### src/rtl/lcd_master_pkg.sv
// Shared types and the round-robin selection helper for the LCD master channel arbiter.
package lcd_master_pkg;

  localparam int MAX_IN = 8;
  localparam int IDX_W  = 3;

  typedef enum logic {
    IDLE   = 1'b0,
    LOCKED = 1'b1
  } state_e;

  typedef struct packed {
    logic             found;
    logic [IDX_W-1:0] idx;
  } pick_t;

  // Walks offsets from the highest down so the lowest offset from ptr wins last.
  function automatic pick_t rr_pick(input logic [MAX_IN-1:0] req,
                                    input logic [IDX_W-1:0]  ptr,
                                    input logic [IDX_W:0]    n);
    pick_t            res;
    logic [IDX_W:0]   pos;
    res = '0;
    for (int k = MAX_IN - 1; k >= 0; k--) begin
      pos = {1'b0, ptr} + (IDX_W+1)'(k);
      if (pos >= n) pos = pos - n;
      if (((IDX_W+1)'(k) < n) && req[pos[IDX_W-1:0]]) begin
        res.found = 1'b1;
        res.idx   = pos[IDX_W-1:0];
      end
    end
    return res;
  endfunction

endpackage

### src/rtl/lcd_master_rr_picker.sv
// Combinational round-robin priority encoder: first set request at or after ptr_i, wrapping.
module lcd_master_rr_picker
  import lcd_master_pkg::*;
#(
  parameter int NUM_IN = 2
) (
  input  logic [NUM_IN-1:0] req_i,
  input  logic [IDX_W-1:0]  ptr_i,
  output logic              found_o,
  output logic [IDX_W-1:0]  idx_o
);

  pick_t pick;

  always_comb begin
    pick    = rr_pick(MAX_IN'(req_i), ptr_i, (IDX_W+1)'(NUM_IN));
    found_o = pick.found;
    idx_o   = pick.idx;
  end

endmodule

### src/rtl/lcd_master_channel_arbiter.sv
// Packet-locked round-robin arbiter merging NUM_IN Avalon-ST byte streams into one
// registered output stream tagged with the source index on out_channel.
module lcd_master_channel_arbiter
  import lcd_master_pkg::*;
#(
  parameter int NUM_IN = 2,
  parameter int DATA_W = 8,
  parameter int CHAN_W = 8
) (
  input  logic                     clk,
  input  logic                     reset,
  input  logic [NUM_IN-1:0]        in_valid,
  output logic [NUM_IN-1:0]        in_ready,
  input  logic [NUM_IN*DATA_W-1:0] in_data,
  input  logic [NUM_IN-1:0]        in_startofpacket,
  input  logic [NUM_IN-1:0]        in_endofpacket,
  input  logic                     out_ready,
  output logic                     out_valid,
  output logic [DATA_W-1:0]        out_data,
  output logic [CHAN_W-1:0]        out_channel,
  output logic                     out_startofpacket,
  output logic                     out_endofpacket,
  output logic [NUM_IN-1:0]        grant,
  output logic                     busy
);

  state_e              state_q, state_d;
  logic [IDX_W-1:0]    ptr_q, ptr_d;
  logic [IDX_W-1:0]    gidx_q, gidx_d;
  logic [NUM_IN-1:0]   grant_q, grant_d;
  logic                ov_q, ov_d;
  logic [DATA_W-1:0]   od_q, od_d;
  logic [CHAN_W-1:0]   och_q, och_d;
  logic                osop_q, osop_d;
  logic                oeop_q, oeop_d;

  logic                pick_found;
  logic [IDX_W-1:0]    pick_idx;
  logic [NUM_IN-1:0]   pick_onehot;
  logic                out_free;
  logic                accept;
  logic                sel_sop, sel_eop;
  logic [DATA_W-1:0]   sel_data;

  lcd_master_rr_picker #(.NUM_IN(NUM_IN)) u_picker (
    .req_i   (in_valid),
    .ptr_i   (ptr_q),
    .found_o (pick_found),
    .idx_o   (pick_idx)
  );

  // grant_q is all-zero in IDLE, so it alone gates in_ready and the beat mux.
  assign out_free = !ov_q || out_ready;
  assign in_ready = grant_q & {NUM_IN{out_free}};
  assign accept   = |(in_valid & in_ready);
  assign sel_sop  = |(in_startofpacket & grant_q);
  assign sel_eop  = |(in_endofpacket & grant_q);

  always_comb begin
    sel_data    = '0;
    pick_onehot = '0;
    for (int i = 0; i < NUM_IN; i++) begin
      if (grant_q[i]) sel_data = sel_data | in_data[i*DATA_W +: DATA_W];
      pick_onehot[i] = (pick_idx == IDX_W'(i));
    end
  end

  always_comb begin
    state_d = state_q;
    ptr_d   = ptr_q;
    gidx_d  = gidx_q;
    grant_d = grant_q;
    ov_d    = ov_q;
    od_d    = od_q;
    och_d   = och_q;
    osop_d  = osop_q;
    oeop_d  = oeop_q;
    if (out_ready) ov_d = 1'b0;
    case (state_q)
      IDLE: begin
        if (pick_found) begin
          state_d = LOCKED;
          gidx_d  = pick_idx;
          grant_d = pick_onehot;
        end
      end
      LOCKED: begin
        if (accept) begin
          ov_d   = 1'b1;
          od_d   = sel_data;
          och_d  = CHAN_W'(gidx_q);
          osop_d = sel_sop;
          oeop_d = sel_eop;
          if (sel_eop) begin
            state_d = IDLE;
            grant_d = '0;
            ptr_d   = (gidx_q == IDX_W'(NUM_IN - 1)) ? '0 : gidx_q + IDX_W'(1);
          end
        end
      end
      default: state_d = IDLE;
    endcase
  end

  always_ff @(posedge clk) begin
    if (reset) begin
      state_q <= IDLE;
      ptr_q   <= '0;
      gidx_q  <= '0;
      grant_q <= '0;
      ov_q    <= 1'b0;
      od_q    <= '0;
      och_q   <= '0;
      osop_q  <= 1'b0;
      oeop_q  <= 1'b0;
    end else begin
      state_q <= state_d;
      ptr_q   <= ptr_d;
      gidx_q  <= gidx_d;
      grant_q <= grant_d;
      ov_q    <= ov_d;
      od_q    <= od_d;
      och_q   <= och_d;
      osop_q  <= osop_d;
      oeop_q  <= oeop_d;
    end
  end

  assign out_valid         = ov_q;
  assign out_data          = od_q;
  assign out_channel       = och_q;
  assign out_startofpacket = osop_q;
  assign out_endofpacket   = oeop_q;
  assign grant             = grant_q;
  assign busy              = (state_q == LOCKED);

endmodule

### config.mk
export PLATFORM = ihp-sg13g2
export DESIGN_NAME = lcd_master_channel_arbiter
export DESIGN_NICKNAME = d
export VERILOG_FILES = /design/src/rtl/lcd_master_pkg.sv /design/src/rtl/lcd_master_rr_picker.sv /design/src/rtl/lcd_master_channel_arbiter.sv
export SDC_FILE = /design/constraint.sdc
export NUM_CORES = 1
export LEC_CHECK = 0
export BUFFER_PORTS_ARGS = -buffer_cell sg13g2_buf_2
export CORE_AREA = 18 18 81 84
export DETAILED_ROUTE_END_ITERATION = 8
export DIE_AREA = 0 0 99 102
export PLACE_DENSITY = 0.82
export SETUP_SLACK_MARGIN = 0.4
export SLEW_MARGIN = 30
export SYNTH_ARGS = -nofsm -noshare
export SYNTH_HDL_FRONTEND = slang
export SYNTH_SLANG_ARGS = --single-unit
export TNS_END_PERCENT = 30
### constraint.sdc
create_clock -name clk -period 2.1 [get_ports clk]
set_input_delay 0.315 -clock clk [delete_from_list [all_inputs] [get_ports clk]]
set_output_delay 0.315 -clock clk [all_outputs]
set_load 0.01 [all_outputs]
After elaboration in Yosys (flattened, before gate mapping)
Index checks and enable logic that the tools add are counted.
- bits in registers: 23
- bits in latches: 0
- memory bits (writable): 0
- memory bits (read-only): 0
- input bits: 25
- output and inout port bits: 24
- word-level logic and storage cells: 60
- memories kept: 0
- add/subtract/negate cells: 4
- $mul: 0
- divide/modulo/power cells: 0
- magnitude comparators: 4
- equality and inequality tests: 5
- shift-type cells: 0
- muxes and demuxes: 22
- bitwise gates (word level): 6
- reductions and logical operators: 10
- operator list (operator ; count):
    $mux 8 ; 2
    $mux 3 ; 3
    $and 2x2->2 ; 4
    $lt 3x4->1 const B ; 2
    $mux 1 ; 8
    $mux 4 ; 2
    $or 8x8->8 ; 1
    $bmux 1 s3 ; 2
    $eq 3x1->1 const B ; 2
    $mux 2 ; 3
    $ne 2x1->1 const B ; 3
    $reduce_and 3->1 ; 2
    $reduce_or 2->1 ; 3
    $sub 3x2->3 const B ; 2
    $add 3x1->4 const B ; 1
    $ge 4x2->1 const B ; 1
    $pmux 2 s2 ; 1
    $reduce_and 2->1 ; 2
    $add 3x1->3 const B ; 1
    $ge 3x2->1 const B ; 1
    $logic_not 3->1 ; 1
    $pmux 1 s2 ; 1
    $logic_not 1->1 ; 1
    $logic_or 1x1->1 ; 1
    $not 1->1 ; 1

Depth between registers and ports, before layout
Gate-level depths: netlist of the first run.
- depth in word-level cells: 10
- depth in mapped cells: 5
- gate-level depth less buffers: 4

Cells and area by module
From an unflattened synthesis of the first run, not the netlist that was laid out.
- cell total of the unflattened synthesis: 131
- area total of the unflattened synthesis: 2160.9 µm²
- modules (own cells, without submodules) (module ; instances ; cells an instance ; area an instance (µm²) ; seq. area each (µm²)):
    lcd_master_channel_arbiter ; 1 ; 122 ; 2077.4 ; 1126.7
    lcd_master_rr_picker ; 1 ; 9 ; 83.5 ; 0.0

Worst setup path before layout of the first run
Ideal clock, no wire load.
- kind: in2reg
- from: input port in_valid[0]
- to: register ptr_q[0]
- setup time: 118 ps
- arrival: 859 ps
- required time: 1982 ps
- path slack: 1123 ps
- stages: 4
- buffers on the path: 0
- cells stage by stage: a22oi_1 > nor4_2 > a21oi_1 > nor2b_1
- longest elaborated chain between the ends: 3
- ends and longest elaborated chain (element ; RTL line ; RTL):
    start: declaration ; lcd_master_channel_arbiter.sv:12 ; input logic [NUM_IN-1:0] in_valid,
    $and 2x2->2 ; lcd_master_channel_arbiter.sv:55 ; assign accept = |(in_valid & in_ready);
    $reduce_or 2->1 ; lcd_master_channel_arbiter.sv:55 ;
    $reduce_and 3->1 (no line) ; -- ;
    end signal: assignment ; lcd_master_channel_arbiter.sv:118 ; ptr_q <= ptr_d;
    end: declaration ; lcd_master_channel_arbiter.sv:28 ; logic [IDX_W-1:0] ptr_q, ptr_d;
Every way passes these cells.
A chain may end at the register's enable or synchronous reset.

Worst setup path in the final report of the first run
- from: register grant_q[1] (netlist: grant[1])
- to: register od_q[3] (netlist: out_data[3])
- longest elaborated chain between the ends: 4
- elaborated cells between the ends (all ways): 5
- those cells by class: mux (1); bitwise (2); reduce/logical (2)
- ends and longest elaborated chain (element ; RTL line ; RTL):
    start: declaration ; lcd_master_channel_arbiter.sv:30 ; logic [NUM_IN-1:0] grant_q, grant_d;
    start signal: assignment ; lcd_master_channel_arbiter.sv:120 ; grant_q <= grant_d;
    $and 2x2->2 ; lcd_master_channel_arbiter.sv:54 ; assign in_ready = grant_q & {NUM_IN{out_free}};
    $and 2x2->2 ; lcd_master_channel_arbiter.sv:55 ;
    $reduce_or 2->1 ; lcd_master_channel_arbiter.sv:55 ;
    $reduce_and 2->1 (no line) ; -- ;
    end signal: assignment ; lcd_master_channel_arbiter.sv:112 ; od_q <= '0;
    end signal: assignment ; lcd_master_channel_arbiter.sv:122 ; od_q <= od_d;
    end: declaration ; lcd_master_channel_arbiter.sv:32 ; logic [DATA_W-1:0] od_q, od_d;
Parallel ways exist; a longest one is shown, timed or not.

==> results of run 1 <==
==> stage by stage <==
stage / hold WS, ns / cell area [um^2] / std cells / utilization, % / power [W]
2_1_floorplan: 0.277 / 1810 / 123 / - / 0.000531
3_3_place_gp: 0.288 / 2140 / 158 / 53.3 / 0.000562
3_5_place_dp: 0.293 / 2140 / 158 / 53.3 / 0.000565
4_1_cts: 0.283 / 2190 / 165 / 54.7 / 0.000689
5_1_grt: 0.269 / 2190 / 165 / 54.7 / 0.000718
6_report: 0.291 / 2190 / 165 / 54.7 / 0.000687
==> power by group through the flow <==
stage / clock network, W / registers, W / logic, W
after detailed placement: 0 / 0.000494 / 0.0000712
after floorplan: 0 / 0.000494 / 0.0000369
after CTS: 0.000131 / 0.000486 / 0.0000715
after global placement: 0 / 0.000493 / 0.0000687
after global routing: 0.000150 / 0.000486 / 0.0000809
final: 0.000128 / 0.000487 / 0.0000725
==> worst paths after layout <==
kind                               start     endpoint  slack [ns]  cells past startpoint
worst max-delay path            grant[1]  out_data[3]        0.83                      5
worst min-delay path               reset  out_data[5]        0.29                      2
worst max register to register  grant[1]  out_data[3]        0.83                      5
worst min register to register  ptr_q[2]     ptr_q[2]        0.31                      2
==> cell type report <==
| class | count | area (um^2) | area share (%) |
|---|---|---|---|
| sequential | 18 | 882 | 40.2 |
| multi-input combinational | 66 | 646 | 29.5 |
| clock inverter | 2 | 10.9 | 0.497 |
| timing repair buffer | 47 | 415 | 19.0 |
| tie | 25 | 181 | 8.28 |
| clock buffer | 5 | 45.4 | 2.07 |
| inverter | 2 | 10.9 | 0.497 |
==> cells by family after synthesis <==
logic type / share of synthesized area (%)
buf+inv: 6.08
compound gates: 13.1
simple gates: 26.2
flops: 53.7
other cells: 0.884
==> synth_stat cells (all sizes together), types with 2 or more instances <==
cell type	count	share of area (%)
nand2b	3	1.7
a21oi	4	2.2
nor2b	3	1.7
nor2	15	6.6
dfrbpq	18	54
o21ai	3	1.7
a22oi	2	1.3
and2	2	1.1
inv	2	0.66
nand2	5	2.2
a221oi	9	8.0
buf	12	5.4
nor3	13	7.6
nand3b	3	2.3
nand3	3	1.7
==> sequential cells by signal, indices dropped and copies added, names as in the netlist <==
name	flops
out_channel	1
out_data	8
out_startofpacket	1
busy	1
ptr_q	2
gidx_q	1
out_valid	1
out_endofpacket	1
grant	2
==> layer usage <==
metal	track usage, %	vias to the layer above	part of all wire (%)
Metal5	0	-	0
Metal4	0	0	1.8
Metal3	8.44	23	43
Metal2	15.0	407	55
Metal1	-	466	-
==> metrics.md, run 1 <==
| Metric | Value |
|---|---|
| Synth Warn # | `1` |
| Worst EP arrival | `1.35 ns` |
| Crit path time final | `1.27 ns` |
| Wire per inst | `24.1 um` |
| MaxCap Viol Count | `0` |
| Largest delay share family, worst path | `simple AND/OR/NAND/NOR gates` |
| CP max-delay cell | `dfrbpq_1` |
| Critical Path RT | `2.18 ns` |
| Share of post-route cells with drive strength above 1 | `29.1%` |
| DR vias | `896` |
| Syn_area_per_cell | `16.4 um^2` |
| Placeable Area | `4010 um^2` |
| CTS Buf Count | `5` |
| Clock skew | `0.00476 ns` |
| Max VDD drop | `1.51 mV` |
| H-tree levels | `2` |
| # port buffers | `41` |
| CP Buf/Inv Count | `1` |
| Post-CTS setup repair buffer count | `0` |
| RePlAce Congestion | `0.483` |
| Residual DRC | `0` |
| Sw Share | `18.4%` |
| Tightest Pin Transition | `0.325 ns` |
| Vias in the first global route | `884` |
| CTS clk-pin slew, worst paths | `0.06 ns` |
| Clock sink count | `18` |
| Min setup slack post-route | `0.827 ns` |
| Leak Pwr | `121 nW` |
| Clock buffer depth | `2` |
| Internal Power | `0.000561 W` |
| Commonest non-fill, non-tap cell in the layout | `buf_2` |
| First-pass GRT wire length | `5.96 mm` |
| Layout area overhead | `33.5%` |
| Most frequent cells in the layout | `46 x buf_2, 18 x dfrbpq_1, 18 x tiehi, 15 x nor2_1, 12 x nor3_1` |
| Area of the mapped netlist | `1640 um^2` |
| Wirelength, routed | `3.98 mm` |
| Final setup violation count | `0` |
| Crit end category | `register` |
| Final hold violation count | `0` |
| Diodes inserted | `0` |
| Routed Antenna Nets | `0` |
| Drt pass-1 iters | `4` |
| Starting Density | `41.0%` |
| Setup TNS | `0 ns` |
| Kind of critical path | `reg -> reg` |
| Crit-path cells | `a22oi_1 -> nand3b_1 -> buf_1 -> a221oi_1 -> nor3_1` |
| Quantity of gates resized following cts | `0` |
| # fillers | `240` |
| Cells after Synth | `100` |
| Detailed Place HPWL | `3.27 mm` |
| Largest net degree at the start of global routing | `9` |
| Min-Delay Path Class | `in -> reg` |
| Pwr Density | `313 nW/um^2` |
| Pre-CTS setup slack | `0.770 ns` |
| Clk Latency, worst-skew pair | `0.19 ns` |
| Post-cts hold buffer count | `0` |
| Register area share after synthesis | `53.7%` |
| Comb pwr share | `10.6%` |
| Well Taps | `0` |
| Initial antenna violation count | `0` |
| IO Count | `49` |
| Clk pwr share | `18.6%` |
| Net Sw Power | `0.000126 W` |
| Slew HR | `87.0%` |
| Iter 0 DRT Violations | `79` |
| Clk root buf | `buf_2` |
| Setup crit start kind | `register` |
| Metal4 wire len | `70 um` |
| WL Metal2 | `2.18 mm` |
| Synth unique cells | `20` |
| Ys flop type | `dfrbpq_1` |
| Vias per cell | `5.43` |
| Achievable frequency | `785 MHz` |
| Die area | `10,100 um^2` |
| Crit path largest cell delay | `0.29 ns` |
| FF+latch count, synth | `18` |
| Final net count | `190` |
| Critical path fanouts, max | `8` |
| Sequential Power Share | `70.8%` |
| Die W | `99 um` |
| Routed length on Metal3 | `1.73 mm` |
| Count of pins over their slew limit | `0` |
| Die H | `102 um` |
| Max-fanout violation count | `0` |
| CTS tree | `done` |
| GRT Total Usage | `5.69%` |
| GRT overflow | `0` |
| RSZ-0062 raised after global routing | `false` |
| Row count | `17` |
| Status | `finished clean` |
| Tcrit/Tclk final | `60.6%` |
Note: power is estimated with default switching activity, not from simulation.
==> run 2, diff against run 1 <==
--- a/config.mk
+++ b/config.mk
@@ -6,10 +6,9 @@
 export NUM_CORES = 1
 export LEC_CHECK = 0
 export BUFFER_PORTS_ARGS = -buffer_cell sg13g2_buf_2
-export CORE_AREA = 18 18 81 84
+export CORE_UTILIZATION = 41
 export DETAILED_ROUTE_END_ITERATION = 8
-export DIE_AREA = 0 0 99 102
-export PLACE_DENSITY = 0.82
+export PLACE_DENSITY = 0.84
 export SETUP_SLACK_MARGIN = 0.4
 export SLEW_MARGIN = 30
 export SYNTH_ARGS = -nofsm -noshare
==> constraint.sdc (replaced) <==
create_clock -name clk -period 1.05 [get_ports clk]
set_input_delay 0.1575 -clock clk [delete_from_list [all_inputs] [get_ports clk]]
set_output_delay 0.1575 -clock clk [all_outputs]
set_load 0.01 [all_outputs]
==> run 2 against run 1 <==
Combinational power is 120% higher. Fmax rose by 32%. Sequential power rose by 99%. Clock power rose by 110%. Non-clock buffer count up 12. Wire length grew 3.1%. First-iteration DRC count down 2.5%. Sequential share of layout area is 1.7 points lower. Hold slack got worse by 0.13 ns. Sequential cell count unchanged. Clock skew up 0.0020 ns. Power is 100% higher. Critical path type unchanged. Highest routed layer is now Metal5.
==> metrics.md, run 2 (synthesis results as in run 1) <==
| Metric | Value |
|---|---|
| RePlAce Congestion | `0.507` |
| Clk Latency, worst-skew pair | `0.20 ns` |
| Tightest Pin Transition | `0.210 ns` |
| R2R setup slack | `0.08 ns` |
| Metal3 Use GR | `9.17%` |
| Diodes inserted | `0` |
| Vias per cell | `5.08` |
| Commonest non-fill, non-tap cell in the layout | `buf_2` |
| Clock sink count | `18` |
| RSZ-0062 raised after global routing | `true` |
| Start point of the critical path | `grant[0]` |
| Final hold violation count | `0` |
| Row count | `16` |
| Max-fanout violation count | `0` |
| Metal4 usage | `0%` |
| CTS clk-pin slew, worst paths | `0.06 ns` |
| GRT Total Usage | `6.46%` |
| GRT overflow | `0` |
| Wirelength, routed | `4.11 mm` |
| Critical Path RT | `1.13 ns` |
| Clock buffer depth | `2` |
| Min-Delay Path Class | `in -> reg` |
| Residual DRC | `0` |
| Placed cell area | `2160 um^2` |
| Final net count | `202` |
| Largest register FFs | `8` |
| IO Count | `49` |
| Hold_sp | `in_valid[0]` |
| Max VDD drop | `3.62 mV` |
| Final setup violation count | `0` |
| Largest net degree at the start of global routing | `9` |
| Crit end category | `register` |
| Kind of critical path | `reg -> reg` |
| # fillers | `216` |
| Setup TNS | `0 ns` |
| CTS tree | `done` |
| Setup crit start kind | `register` |
| # port buffers | `41` |
| Post-route cell area | `2300 um^2` |
| DR vias | `905` |
| Most frequent cells in the layout | `51 x buf_2, 18 x tiehi, 16 x dfrbpq_1, 15 x nor2_1, 14 x buf_1` |
| Detailed Place HPWL | `3.31 mm` |
| Pwr Density | `608 nW/um^2` |
| Crit path time final | `0.967 ns` |
| Pre-CTS setup slack | `0.0208 ns` |
| Min setup slack post-route | `0.0827 ns` |
| Count of pins over their slew limit | `0` |
| Routed Antenna Nets | `0` |
| Initial antenna violation count | `0` |
| Clock skew | `0.00679 ns` |
| Layout area overhead | `40.1%` |
| Reg-to-reg startpoint | `grant[0]` |
| Starting Density | `43.2%` |
| Share of post-route cells with drive strength above 1 | `31.5%` |
| MaxCap Viol Count | `0` |
| Die area | `9660 um^2` |
| Critical path fanouts, max | `6` |
| Slew HR | `91.6%` |
| CTS Buf Count | `5` |
| Drt pass-1 iters | `4` |
| First-pass GRT wire length | `6.46 mm` |
| Achievable frequency | `1030 MHz` |
| Iter 0 DRT Violations | `77` |
| Clk root buf | `buf_2` |
| Die W | `98.3 um` |
| Leak Pwr | `103 nW` |
| Post-cts hold buffer count | `0` |
| Wire per inst | `23.1 um` |
| Die H | `98.3 um` |
| Placeable Area | `3800 um^2` |
| Gr busiest metal | `Metal2` |
| Tcrit/Tclk final | `92.1%` |
| Worst EP arrival | `1.05 ns` |
| H-tree levels | `2` |
| Well Taps | `0` |
| Vias in the first global route | `986` |
| Metal2 Use GR | `17.8%` |
| Status | `finished clean` |
## run 2: cell count changes in the layout (fill, tap and decap cells not counted), sizes merged
cell	before	now
buf	52	65
## run 2: through the flow
stage	instances	hold slack [ns]	power, W	utilization, %
4_1_cts	176	0.150	0.00140	60.0
2_1_floorplan	123	0.256	0.00106	-
5_1_grt	178	0.151	0.00146	60.5
3_3_place_gp	161	0.291	0.00113	56.9
6_report	178	0.156	0.00140	60.5
3_5_place_dp	161	0.299	0.00113	56.9
## run 2: cell type report
cell class / count / area, um^2 / share of cell area (%)
inverter: 2 / 12.7 / 0.552
sequential: 18 / 885 / 38.5
multi-input combinational: 66 / 646 / 28.1
tie: 25 / 181 / 7.89
clock inverter: 2 / 10.9 / 0.473
clock buffer: 6 / 52.6 / 2.29
timing repair buffer: 59 / 512 / 22.2
## run 2: critical path, stage by stage (launching register included)
cell	delay, ns
dfrbpq_2	0.21
a22oi_1	0.19
nand3b_1	0.14
buf_2	0.12
buf_1	0.08
a21oi_1	0.06
nor2_1	0.05
## run 2: timing repair
item	4_1_cts	5_1_grt
setup endpoints to repair	27	35
pin swaps	2	4
gates resized for setup	3	2
setup buffers	7	2
## run 2: power by group
part | total, W | switching (W) | internal (W)
Clock | 0.000269 | 0.000158 | 0.000111
Combinational | 0.000159 | 0.0000870 | 0.0000720
Sequential | 0.000971 | 0.0000130 | 0.000958
## run 2: metal layers
metal | wire (um) | up-vias
Metal1 | - | 493
Metal2 | 2310 | 395
Metal3 | 1730 | 15
Metal4 | 73 | 2
Metal5 | 4 | -
## run 2: final timing paths
| check | to | cells after the start |
|---|---|---|
| max reg2reg | out_endofpacket | 6 |
| max | out_endofpacket | 6 |
| min | grant[0] | 3 |
| min reg2reg | out_endofpacket | 2 |
==> run 3, diff against run 2 <==
--- a/config.mk
+++ b/config.mk
@@ -6,9 +6,10 @@
 export NUM_CORES = 1
 export LEC_CHECK = 0
 export BUFFER_PORTS_ARGS = -buffer_cell sg13g2_buf_2
-export CORE_UTILIZATION = 41
+export CORE_AREA = 18 18 81 84
 export DETAILED_ROUTE_END_ITERATION = 8
-export PLACE_DENSITY = 0.84
+export DIE_AREA = 0 0 99 102
+export PLACE_DENSITY = 0.82
 export SETUP_SLACK_MARGIN = 0.4
 export SLEW_MARGIN = 30
 export SYNTH_ARGS = -nofsm -noshare
==> constraint.sdc (replaced) <==
create_clock -name clk -period 0.9 [get_ports clk]
set_input_delay 0.135 -clock clk [delete_from_list [all_inputs] [get_ports clk]]
set_output_delay 0.135 -clock clk [all_outputs]
set_load 0.01 [all_outputs]
==> run 3 against run 2 <==
The flow now finishes with violations (setup timing). Clock-buffer cell count shrank 1. Critical path depth shrank 1. Hold slack gained 0.0045 ns. Sequential power grew 16%. Fmax grew 3.7%. Register-to-register slack lost 0.12 ns. Die area grew 4.5%. Cell count grew 1.7%. Largest cell class unchanged.
==> metrics.md, run 3 (synthesis results as in run 1) <==
| Metric | Value |
|---|---|
| Status | `finished, violations left` |
| Violated checks | `setup timing` |
| Clock sink count | `18` |
| Slew HR | `92.5%` |
| RSZ-0062 raised after global routing | `true` |
| Final setup violation count | `11` |
| Critical path fanouts, max | `8` |
| Pwr Density | `679 nW/um^2` |
| Kind of critical path | `reg -> reg` |
| Sequential Power Share | `69.4%` |
| Final net count | `206` |
| Pwr Total | `0.00164 W` |
| Crit end category | `register` |
| Drt pass-1 iters | `4` |
| Critical Path RT | `0.98 ns` |
| Well Taps | `0` |
| Starting Density | `41.0%` |
| Leak Pwr | `114 nW` |
| Row count | `17` |
| RePlAce Congestion | `0.460` |
| H-tree levels | `2` |
| Max VDD drop | `2.34 mV` |
| Clk pwr share | `18.2%` |
| Comb pwr share | `12.5%` |
| Post-cts hold buffer count | `0` |
| Largest register FFs | `8` |
| Clock skew | `0.00952 ns` |
| Placeable Area | `4010 um^2` |
| Worst EP arrival | `1.01 ns` |
| Achievable frequency | `1070 MHz` |
| First-pass GRT wire length | `6.29 mm` |
| Wire per inst | `22.7 um` |
| Die W | `99 um` |
| Wirelength, routed | `4.11 mm` |
| Detailed Place HPWL | `3.37 mm` |
| Die area | `10,100 um^2` |
| Max-fanout violation count | `0` |
| Layout area overhead | `46.7%` |
| Min-Delay Path Class | `in -> reg` |
| Clk Latency, worst-skew pair | `0.20 ns` |
| DR vias | `917` |
| Min setup slack post-route | `-0.0325 ns` |
| GRT overflow | `0` |
| Net Sw Power | `0.000302 W` |
| Share of post-route cells with drive strength above 1 | `35.9%` |
| Sw Share | `18.4%` |
| CTS tree | `done` |
| Routed Antenna Nets | `0` |
| Setup crit start kind | `register` |
| Pre-CTS setup slack | `-0.0368 ns` |
| Initial antenna violation count | `0` |
| Internal Power | `0.00133 W` |
| GRT Total Usage | `5.94%` |
| Diodes inserted | `0` |
| Commonest non-fill, non-tap cell in the layout | `buf_2` |
| Clock buffer depth | `2` |
| Crit path time final | `0.932 ns` |
| Count of pins over their slew limit | `0` |
| # port buffers | `41` |
| # fillers | `219` |
| Util after Layout | `60.1%` |
| Die H | `102 um` |
| CTS Buf Count | `5` |
| CTS clk-pin slew, worst paths | `0.05 ns` |
| Vias in the first global route | `948` |
| Vias per cell | `5.07` |
| Clk root buf | `buf_2` |
| MaxCap Viol Count | `0` |
| Tcrit/Tclk final | `104%` |
| Residual DRC | `0` |
| Most frequent cells in the layout | `48 x buf_2, 18 x tiehi, 16 x buf_1, 13 x nor2_1, 12 x dfrbpq_1` |
| Largest net degree at the start of global routing | `9` |
| Final hold violation count | `0` |
| Tightest Pin Transition | `0.188 ns` |
| Iter 0 DRT Violations | `45` |
| IO Count | `49` |
## run 3: stage by stage
step | instance area [um^2] | cells | TNS (ns) | hold WS, ns
2_1_floorplan | 1810 | 123 | 0 | 0.234
4_1_cts | 2350 | 180 | -0.106 | 0.149
3_5_place_dp | 2260 | 172 | -0.160 | 0.297
5_1_grt | 2410 | 181 | -1.24 | 0.124
6_report | 2410 | 181 | -0.170 | 0.161
3_3_place_gp | 2260 | 172 | 0 | 0.284
## run 3: critical path, cell delays in order (launching register included)
cell	delay, ns
dfrbpq_2	0.21
a22oi_1	0.11
nand3b_1	0.20
buf_8	0.13
a221oi_1	0.11
nor3_1	0.06
## run 3: power groups by stage
stage / Sequential (W) / Clock [W] / Combinational (W)
2_1_floorplan: 0.00115 / 0 / 0.0000865
3_3_place_gp: 0.00115 / 0 / 0.000181
3_5_place_dp: 0.00115 / 0 / 0.000188
4_1_cts: 0.00113 / 0.000309 / 0.000193
5_1_grt: 0.00113 / 0.000346 / 0.000225
6_report: 0.00113 / 0.000297 / 0.000204
## run 3: worst paths after layout
check,depth (start not counted),slack [ns],startpoint,end
worst max-delay path,5,-0.03,grant[0],out_data[5]
worst max register to register,5,-0.03,grant[0],out_data[5]
worst min-delay path,3,0.16,in_data[9],out_data[1]
worst min register to register,2,0.31,out_channel[0],out_channel[0]
## run 3: area by class of cell
class | count | area, um^2 | area share [%]
Clock buffer | 5 | 45.4 | 1.88
Clock inverter | 2 | 10.9 | 0.452
Inverter | 2 | 12.7 | 0.527
Multi-Input combinational cell | 66 | 666 | 27.6
Sequential cell | 18 | 893 | 37.0
Tie cell | 25 | 181 | 7.53
Timing Repair Buffer | 63 | 601 | 24.9
## run 3: per-layer routing
| layer | GRT usage [%] | wire [um] | up-vias |
|---|---|---|---|
| Metal5 | 0 | 0 | - |
| Metal2 | 16.2 | 2430 | 404 |
| Metal4 | 0 | 65 | 0 |
| Metal1 | - | - | 500 |
| Metal3 | 8.40 | 1620 | 13 |
## run 3: repair_timing
item / CTS / global route
endpoints found under the hold margin: 0 / 0
pin swaps: 1 / 1
gates resized for setup: 7 / 8
setup buffers: 1 / 1
setup endpoints to repair: 35 / 35
